==> config.mk <==
export PLATFORM = asap7
export DESIGN_NAME = fp_square_seq
export DESIGN_NICKNAME = d
export VERILOG_FILES = /design/src/rtl/fp_square_seq.sv
export SDC_FILE = /design/constraint.sdc
export NUM_CORES = 1
export LEC_CHECK = 0
export BUFFER_PORTS_ARGS = -buffer_cell BUFx2_ASAP7_75t_R
export CORE_MARGIN = 1
export CORE_UTILIZATION = 33
export CORNER = TC
export DETAILED_ROUTE_END_ITERATION = 16
export PLACE_DENSITY = 0.53
export SLEW_MARGIN = 10
export SYNTH_ARGS = -nofsm -noshare
export SYNTH_HDL_FRONTEND = slang
export SYNTH_SLANG_ARGS = --single-unit
==> constraint.sdc <==
# times in ps, capacitances in fF
create_clock -name clk -period 760 [get_ports clk]
set_input_delay 0 -clock clk [delete_from_list [all_inputs] [get_ports clk]]
set_output_delay 0 -clock clk [all_outputs]
set_load 1 [all_outputs]
==> src/rtl/fp_square_seq.sv <==
// fp_square_seq: sequential IEEE-754 single-precision squarer (shift-add multiplier, IDLE/MUL/NORM/DONE FSM).
// Optional macro FP_SQUARE_ROUND_NEAREST_EN selects round-to-nearest-even; the default build truncates.

module fp_square_seq #(
    parameter int BITS_PER_CYCLE = 1
) (
    input  logic        clk,
    input  logic        rst_n,
    input  logic        EN,
    input  logic        start,
    input  logic [31:0] A,
    output logic        busy,
    output logic        done,
    output logic [31:0] result,
    output logic        overflow,
    output logic        underflow,
    output logic        exception
);

    localparam int NUM_STEPS = 24 / BITS_PER_CYCLE;
    localparam int CNT_W     = $clog2(NUM_STEPS);
    localparam logic [CNT_W-1:0] LAST_STEP = CNT_W'(NUM_STEPS - 1);

    typedef enum logic [1:0] {IDLE, MUL, NORM, DONE} state_t;

    state_t state_q, state_d;

    // The sign of A never reaches the result, so only the magnitude is captured.
    logic [30:0]             a_q;
    logic [23:0]             mplr_q;
    logic [47:0]             acc_q;
    logic [CNT_W-1:0]        cnt_q;
    logic [31:0]             normRes_q;
    logic                    normOvf_q, normUnf_q, normExc_q;
    logic [31:0]             result_q;
    logic                    ovf_q, unf_q, exc_q;
    logic                    done_q;

    logic [23:0]                   signif;
    logic [BITS_PER_CYCLE-1:0]     chunk;
    logic [23+BITS_PER_CYCLE:0]    partial;
    logic [47+BITS_PER_CYCLE:0]    accSum;
    logic [47:0]                   accNext;

    logic                prodTop;
    logic [22:0]         mantTrunc;
    logic signed [9:0]   expRaw;
    logic signed [9:0]   expFinal;
    logic [22:0]         mantFinal;
    logic [31:0]         normResult;
    logic                normOvf, normUnf, normExc;
    logic                unusedBits;

    always_ff @(posedge clk or negedge rst_n) begin
        if (!rst_n) begin
            state_q <= IDLE;
        end else if (EN) begin
            state_q <= state_d;
        end
    end

    always_comb begin
        state_d = state_q;
        case (state_q)
            IDLE:    if (start) state_d = MUL;
            MUL:     if (cnt_q == LAST_STEP) state_d = NORM;
            NORM:    state_d = DONE;
            DONE:    state_d = IDLE;
            default: state_d = IDLE;
        endcase
    end

    // Partial product lands in the upper half, then the whole accumulator
    // shifts right, so after NUM_STEPS steps the full 48-bit product is in place.
    assign signif = {1'b1, a_q[22:0]};
    assign chunk  = mplr_q[BITS_PER_CYCLE-1:0];

    always_comb begin
        partial = '0;
        for (int i = 0; i < BITS_PER_CYCLE; i++) begin
            if (chunk[i]) begin
                partial = partial + ({{BITS_PER_CYCLE{1'b0}}, signif} << i);
            end
        end
    end

    assign accSum  = {{BITS_PER_CYCLE{1'b0}}, acc_q} + {partial, 24'd0};
    assign accNext = accSum[47+BITS_PER_CYCLE:BITS_PER_CYCLE];

    assign prodTop   = acc_q[47];
    assign mantTrunc = prodTop ? acc_q[46:24] : acc_q[45:23];
    assign expRaw    = {1'b0, a_q[30:23], 1'b0} - 10'd127 + {9'd0, prodTop};

`ifdef FP_SQUARE_ROUND_NEAREST_EN
    logic        guardBit, stickyBit, roundUp;
    logic [23:0] mantRounded;

    always_comb begin
        guardBit    = prodTop ? acc_q[23] : acc_q[22];
        stickyBit   = prodTop ? |acc_q[22:0] : |acc_q[21:0];
        roundUp     = guardBit & (stickyBit | mantTrunc[0]);
        mantRounded = {1'b0, mantTrunc} + {23'd0, roundUp};
        mantFinal   = mantRounded[22:0];
        expFinal    = expRaw + {9'd0, mantRounded[23]};
    end

    assign unusedBits = ^{A[31], accSum[BITS_PER_CYCLE-1:0]};
`else
    always_comb begin
        mantFinal = mantTrunc;
        expFinal  = expRaw;
    end

    assign unusedBits = ^{A[31], accSum[BITS_PER_CYCLE-1:0], acc_q[22:0]};
`endif

    // Overflow is judged on the exponent after any rounding carry.
    always_comb begin
        normResult = 32'd0;
        normOvf    = 1'b0;
        normUnf    = 1'b0;
        normExc    = 1'b0;
        if (a_q[30:23] == 8'hFF) begin
            normExc    = 1'b1;
            normResult = (a_q[22:0] != 23'd0) ? 32'h7FC00000 : 32'h7F800000;
        end else if (a_q[30:23] == 8'h00) begin
            normUnf = (a_q[22:0] != 23'd0);
        end else if (expFinal >= 10'sd255) begin
            normOvf    = 1'b1;
            normResult = 32'h7F800000;
        end else if (expFinal <= 10'sd0) begin
            normUnf = 1'b1;
        end else begin
            normResult = {1'b0, expFinal[7:0], mantFinal};
        end
    end

    always_ff @(posedge clk or negedge rst_n) begin
        if (!rst_n) begin
            a_q       <= '0;
            mplr_q    <= '0;
            acc_q     <= '0;
            cnt_q     <= '0;
            normRes_q <= '0;
            normOvf_q <= 1'b0;
            normUnf_q <= 1'b0;
            normExc_q <= 1'b0;
            result_q  <= '0;
            ovf_q     <= 1'b0;
            unf_q     <= 1'b0;
            exc_q     <= 1'b0;
            done_q    <= 1'b0;
        end else begin
            done_q <= EN && (state_q == DONE);
            if (EN) begin
                case (state_q)
                    IDLE: begin
                        if (start) begin
                            a_q    <= A[30:0];
                            mplr_q <= {1'b1, A[22:0]};
                            acc_q  <= '0;
                            cnt_q  <= '0;
                        end
                    end
                    MUL: begin
                        acc_q  <= accNext;
                        mplr_q <= mplr_q >> BITS_PER_CYCLE;
                        cnt_q  <= cnt_q + CNT_W'(1);
                    end
                    NORM: begin
                        normRes_q <= normResult;
                        normOvf_q <= normOvf;
                        normUnf_q <= normUnf;
                        normExc_q <= normExc;
                    end
                    DONE: begin
                        result_q <= normRes_q;
                        ovf_q    <= normOvf_q;
                        unf_q    <= normUnf_q;
                        exc_q    <= normExc_q;
                    end
                    default: ;
                endcase
            end
        end
    end

    assign busy      = (state_q != IDLE);
    assign done      = done_q;
    assign result    = EN ? result_q : 32'd0;
    assign overflow  = ovf_q;
    assign underflow = unf_q;
    assign exception = exc_q;

endmodule

======== After elaboration in Yosys (flattened, before gate mapping) ========
Index checks and enable logic that the tools add are counted.
storage, ports and cells
  bits in registers ....................... 181
  output and inout port bits .............. 37
operators by class
  add/sub/neg operators ................... 4
  $lt $le $gt $ge ......................... 2
  equal/unequal tests ..................... 7
  muxes and demuxes ....................... 25
  reductions and logical operators ........ 11
operators with widths
  kind                                                                count
  2-to-1 mux 31 bit                                                   4
  case mux 48 bit (2 select lines)                                    1
  adder 48 x 49 -> 49 bit                                             1
  2-to-1 mux 24 bit                                                   2
  2-to-1 mux 48 bit                                                   1
  case mux 24 bit (2 select lines)                                    1
  2-to-1 mux 23 bit                                                   2
  2-to-1 mux 32 bit                                                   1
  nonzero test 23 bit                                                 1
  adder 10 x 1 -> 10 bit                                              1
  greater-or-equal comparator 10 x 9 -> 1 bit, second input constant  1
  <= comparator 10 x 1 -> 1 bit, second input constant                1
  case mux 5 bit (2 select lines)                                     1
  subtractor 9 x 7 -> 10 bit, second input constant                   1
  AND reduction 3 bit                                                 3
  equality test 8 bit, second input constant                          1
  zero test 8 bit                                                     1
  2-to-1 mux 1 bit                                                    8
  case mux 2 bit (4 select lines)                                     1
  adder 5 x 1 -> 5 bit, second input constant                         1
  equality test 5 bit, second input constant                          1
  2-to-1 mux 5 bit                                                    1
  equality test 2 bit, second input constant                          2
  2-to-1 mux 2 bit                                                    2
  6 further kinds                                                     9

======== Depth between registers and ports, before layout ========
Gate-level depths: netlist of the first run.
  depth in word-level cells ............... 7
  gate-level depth with buffers ........... 11
  mapped depth without buffers ............ 8

======== Least setup slack after synthesis of the first run ========
No wires, ideal clock.
  kind .................................... register to register
  start point ............................. reg mplr_q[0]
  end point ............................... reg acc_q[41]
  library setup time ...................... 18.9 ps
  arrival time ............................ 323.6 ps
  required time ........................... 741.1 ps
  setup slack ............................. 417.5 ps
  stages on the path, launching flop included .. 11
  path buffers ............................ 2
  path through ............................ DFFASRHQNx1 BUFx6f BUFx12f NOR2x1 XNOR2x2 AO31x2 AO21x1 AO221x1 AO21x1 XOR2x2 AO22x2
on the way
  cells in the longest elaborated chain, start to end .. 3
ends and longest elaborated chain
  element                           line  RTL
  start, declared                   30    logic [23:0] mplr_q;
  start signal, assigned            160   mplr_q <= {1'b1, A[22:0]};
  start signal, assigned            167   mplr_q <= mplr_q >> BITS_PER_CYCLE;
  2-to-1 mux 24 bit                 81    if (chunk[i]) begin
  adder 48 x 49 -> 49 bit           87    assign accSum = {{BITS_PER_CYCLE{1'b0}}, acc_q} + {partial, 24'd0};
  case mux 48 bit (2 select lines)  156   case (state_q)
  end signal, assigned              166   acc_q <= accNext;
  end, declared                     31    logic [47:0] acc_q;
No other way between the ends.
A chain may end at the register's enable or synchronous reset.

======== Worst setup path in the final report of the first run ========
Same ends and word-level chain as after synthesis.

==> flow_summary_export.csv, run 1 <==
group,metric,value,unit
synth,synth_compound_area_frac,0.252,
layout,drive_gt1_frac,0.403,
synth,async_reset_ff_frac,1.00,
cts,cts_buffers,17,
critical_path,ff2ff_setup_slack,286,ps
critical_path,arrival,540,ps
global_route,grt_pass1_wl,4.72,mm
synth,yosysWarnings,1,
power_and_ir_drop,p_leak,121,nW
synth,synth_xor_area_frac,0.0704,
critical_path,cp.required,827,ps
critical_path,max_stage_delay,120,ps
power_and_ir_drop,p_total,0.00141,W
critical_path,path_class,"reg -> reg",
layout,syn_to_final_growth,20.1,%
power_and_ir_drop,irDropWorstVdd,0.00208,V
floorplanning,dieArea,521,um2
timing,slew_headroom,0.192,
layout,final_cell_mix,"235 x BUFx2, 156 x DFFASRHQNx1, 156 x TIEHIx1",
cts,tritoncts,"done",
critical_path,regToRegStartpoint,"mplr_q[0]",
timing,slew_violations,0,
critical_path,r2r_cells,9,
synth,netlist_area,143,um2
hold_path,hp-class,"in -> async",
critical_path,reg2reg_to,"acc_q[41]",
critical_path,path_cells,"BUFx6f > NOR2x1 > XNOR2x2 > AO32x1 > AND2x2 > AO221x1 > AO21x1 > XOR2x2 > AO22x2",
route,wl_m3,1.36,mm
synth,synth_seq_cells,156,
power_and_ir_drop,p_per_area,8220,nW/um2
critical_path,critPathMaxFanout,38,
cts,cts_setup_buffers,0,
floorplanning,rows,76,
place,place_congestion,0.541,
floorplanning,die_x,22.8,um
route,via_count,9970,
global_route,overflow,0,
route,wl_m4,158,um
synth,avgSynthCellArea,0.148,um2
layout,diodes,0,
layout,n_fill_cell,2163,
critical_path,worstSetupEndpointType,"register",
timing,timing.final.crit_share,0.623,
timing,worst_clock_skew,8.45,ps
job,max-cap-violations,0,
floorplanning,ioPinCount,73,
critical_path,startpoint,"mplr_q[0]",
timing,report.final.hold_viol_count,0,
cts,clk_path_buf_depth,2,
critical_path,endpoint,"acc_q[41]",
route,wl,2.96,mm
cts,clk_latency,90,ps
status,run_status,"finished, final reports clean",
floorplanning,die_h,22.8,um
place,dp_hpwl,2.04,mm
global_route,grt_pass1_vias,9050,
layout,layout.nets,1341,
synth,yosys.area_share.simple,0.180,
timing,fmax,2110,MHz
route,via_per_inst,6.78,
timing,worst_slew_pin_slew,259,ps
cts,cts-root-buf,"BUFx4",
synth,ys_types,50,
floorplanning,core,427,um2
global_route,gr-usage-all-layers,0.0691,
cts,cts_max_level,4,
place,io_buffers,70,
route,firstDrtPassIters,4,
cts,clk_pin_slew_worst_paths,18,ps
synth,synth_fa_ha_area_frac,0.0119,
critical_path,cp_slowest_cell,"DFFASRHQNx1",
synth,seq_area_frac_synth,0.413,
timing,fin_setup_tns,0,ps
timing,post-route-min-period,474,ps
timing,rsz0062_at_grt,"no",
route,drc,0,
route,ant_nets,0,
route,drtIter0Drc,249,
cts,clkSinkCount,156,
global_route,grt_max_degree,109,
route,wl_per_cell,2.02,um
synth,synthCells,969,
timing,setup_viol,0,
route,m2_length,1.38,mm
floorplanning,initial_core_util,0.335,
synth,synth_comb_area_leader,"compound AO/OA/AOI/OAI gates",
critical_path,startpoint_type,"register",
layout,final_common_cell,"BUFx2",
synth,synth-main-ff-cell,"DFFASRHQNx1",
## how the worst min path moves through the flow
stage	slack, ps	from	to	cells past startpoint
global route	-0.3	rst_n	a_q[23]	6
detailed placement	25	A[23]	a_q[23]	2
global placement	25	A[26]	a_q[26]	2
floorplan	-21	rst_n	a_q[0]	0
CTS	0.06	A[13]	mplr_q[13]	6
finish	0.8	rst_n	a_q[28]	6
## Yosys cell counts (16+ instances only)
library cell	number	area [um2]
AND3x1	25	2.19
NAND2x1	24	2.10
OAI22x1	25	3.65
XOR2x2	32	5.13
OA21x2	21	2.14
AOI21x1	46	5.37
NOR2x1	84	7.35
XNOR2x2	21	3.37
AO222x2	16	2.80
AND2x2	89	7.79
DFFASRHQNx1	156	59.1
AO221x1	16	2.33
AO21x1	93	8.14
INVx1	74	3.24
BUFx2	71	5.18
## power by group
group | switching [W] | internal (W) | total [W]
Combinational | 0.000282 | 0.000353 | 0.000636
Sequential | 0.000158 | 0.000392 | 0.000551
Clock | 0.000108 | 0.000118 | 0.000226
## cell type report
class,count,area [um2],share of cell area
clock inverters,11,2.00,0.0116
inverters,75,3.34,0.0194
repair buffers,245,18.5,0.108
clock buffers,21,4.02,0.0234
multi-input cells,653,73.6,0.428
well taps,152,4.43,0.0258
flip-flops and latches,156,59.1,0.344
tie cells,157,6.87,0.0400
## state kept, by name (all words and copies together), names as in the netlist, 2 cells and up
signal / cells
a_q: 31
acc_q: 25
result_q: 31
mplr_q: 24
state_q: 2
cnt_q: 5
normRes_q: 31
## what timing repair did
| item | CTS | global route |
|---|---|---|
| hold buffers | 164 | 1 |
| hold endpoints to repair | 107 | 42 |
| resized for setup | 0 | 0 |
## per-layer routing
metal,part of all wire,up-vias,track usage
M1,-,3845,-
M2,0.47,5713,0.181
M3,0.46,362,0.125
M4,0.053,50,0.0151
M5,0.022,0,0.0186
M6,0,0,0
M7,0,-,0
## critical path, delay by kind of cell (launching register included)
family                    cells  cell delay, ps
AOI/OAI and AO/OA             4             121
xor gates and xnor gates      2              76
buffers and inverters         1              59
DFF                           1             120
and+or+nand+nor               2              60
## kinds of logic after synthesis
group,after synthesis
xor gates and xnor gates,62
and+or+nand+nor,283
AOI/OAI and AO/OA,295
other,2
DFF,156
adders and majority gates,13
buffers and inverters,158
## through the flow
stage	setup slack, ps	instance area, um2	cells	utilization	hold slack (ps)
floorplan	417	150	1124	-	-21.2
global placement	297	153	1272	0.360	24.6
detailed placement	299	153	1272	0.360	25.1
CTS	291	171	1468	0.402	0.0592
global route	272	172	1470	0.403	-0.291
finish	286	172	1470	0.403	0.771
No activity file was read; power rests on OpenSTA's default activity.
==> run 2: changes to the inputs <==
- PLACE_DENSITY: 0.53 -> 0.55
- clock period: 760 -> 410 ps (I/O delays scaled with it)
==> flow_summary_export.csv, run 2 (synthesis gave the netlist of run 1 again) <==
group,metric,value,unit
layout,layout.nets,1359,
global_route,grt_pass1_vias,9181,
timing,slew_headroom,0.477,
floorplanning,die_h,22.8,um
timing,slew_violations,0,
place,dp_hpwl,2.11,mm
route,via_per_inst,6.74,
cts,cts-root-buf,"BUFx4",
timing,report.final.hold_viol_count,0,
place,io_buffers,70,
timing,rsz0062_at_grt,"no",
cts,clk_pin_slew_worst_paths,17,ps
route,wl_m3,1.34,mm
layout,final_cell_mix,"235 x BUFx2, 156 x DFFASRHQNx1, 156 x TIEHIx1",
floorplanning,ioPinCount,73,
layout,final_common_cell,"BUFx2",
cts,cts_buffers,17,
timing,setup_viol,0,
floorplanning,die_x,22.8,um
critical_path,cp.required,478,ps
layout,utilization,0.407,
power_and_ir_drop,p_per_area,15300,nW/um2
cts,clk_latency,89,ps
route,wl_m4,207,um
hold_path,hp-class,"in -> reg",
critical_path,startpoint_type,"register",
floorplanning,dieArea,521,um2
timing,fin_ws,12.0,ps
global_route,grt_max_degree,70,
route,wl_per_cell,2.00,um
floorplanning,rows,76,
timing,worst_clock_skew,6.84,ps
route,m2_length,1.36,mm
place,place_congestion,0.542,
layout,drive_gt1_frac,0.411,
route,drc,0,
timing,fmax,2510,MHz
route,via_count,10000,
cts,clk_path_buf_depth,2,
timing,timing.final.crit_share,0.971,
floorplanning,core,427,um2
layout,diodes,0,
critical_path,path_class,"reg -> reg",
layout,reg.largest.list,"a_q: 31 flops, normRes_q: 31 flops, result_q: 31 flops",
status,run_status,"finished, final reports clean",
place,dpl_worst_slack,26.8,ps
power_and_ir_drop,p_leak,124,nW
layout,final-seq-area,59.1,um2
timing,post-route-min-period,398,ps
cts,tritoncts,"done",
critical_path,worstSetupEndpointType,"register",
layout,n_fill_cell,2182,
global_route,gr-usage-all-layers,0.0694,
global_route,grt_pass1_wl,4.72,mm
floorplanning,initial_core_util,0.335,
route,ant_nets,0,
layout,multiInputGateArea,73.6,um2
cts,cts_max_level,4,
job,max-cap-violations,0,
power_and_ir_drop,irDropWorstVdd,0.00367,V
critical_path,arrival,466,ps
layout,syn_to_final_growth,21.2,%
global_route,overflow,0,
route,drtIter0Drc,268,
cts,clkSinkCount,156,
route,wl,2.98,mm
timing,fin_setup_tns,0,ps
critical_path,critPathMaxFanout,50,
route,firstDrtPassIters,4,
timing,worst_slew_pin_slew,167,ps
run 2: final cells by class:
type                    instances  area share
multi-input cells             653       0.424
flip-flops and latches        156       0.341
inverters                      75      0.0192
repair buffers                263       0.118
well taps                     152      0.0256
clock buffers                  21      0.0236
clock inverters                11     0.00933
tie cells                     157      0.0396
run 2: metrics by stage:
| stage | instances | power (W) | area, um2 | hold slack (ps) |
|---|---|---|---|---|
| 3_3_place_gp | 1289 | 0.00215 | 155 | 24.7 |
| 4_1_cts | 1479 | 0.00266 | 173 | 0.0118 |
| 5_1_grt | 1488 | 0.00275 | 173 | 0.197 |
| 2_1_floorplan | 1124 | 0.00202 | 150 | -21.2 |
| 3_5_place_dp | 1289 | 0.00216 | 155 | 25.1 |
| 6_report | 1488 | 0.00265 | 173 | 6.35 |
run 2: worst max-delay path: stages (launching register included):
cell         delay (ps)
DFFASRHQNx1          68
BUFx24               43
NOR2x1               19
XNOR2x2              41
AO32x1               37
AO21x1               29
AO221x1              42
AO21x1               29
XOR2x2               33
AO22x2               21
run 2: path summary, 6_finish.rpt:
path,start,end,slack [ps],cells past startpoint
max,mplr_q[0],acc_q[41],12,9
min in group asynchronous,rst_n,mplr_q[23],8,6
max in group asynchronous,rst_n,result_q[6],337,6
min reg2reg,normRes_q[10],normRes_q[10],56,1
max reg2reg,mplr_q[0],acc_q[41],12,9
min,A[2],mplr_q[2],6,6
run 2: what timing repair did:
| action | in CTS | in global routing |
|---|---|---|
| endpoints found under the hold margin | 149 | 9 |
| endpoints found under the setup margin | 0 | 0 |
| hold buffers | 158 | 9 |
| setup buffers | 0 | 0 |
run 2: routing by layer:
metal,up-vias,share of wire,global-route usage
M7,-,0,0
M6,0,0,0
M1,3883,-,-
M4,52,0.070,0.0171
M5,0,0.021,0.0186
M3,415,0.45,0.126
M2,5679,0.46,0.180
run 2: report_power, final:
group | leakage [nW] | switching (W) | total [W] | internal [W]
clock network | 7.57 | 0.000199 | 0.000422 | 0.000222
logic | 90.0 | 0.000550 | 0.00123 | 0.000677
registers | 26.6 | 0.000271 | 0.000998 | 0.000727
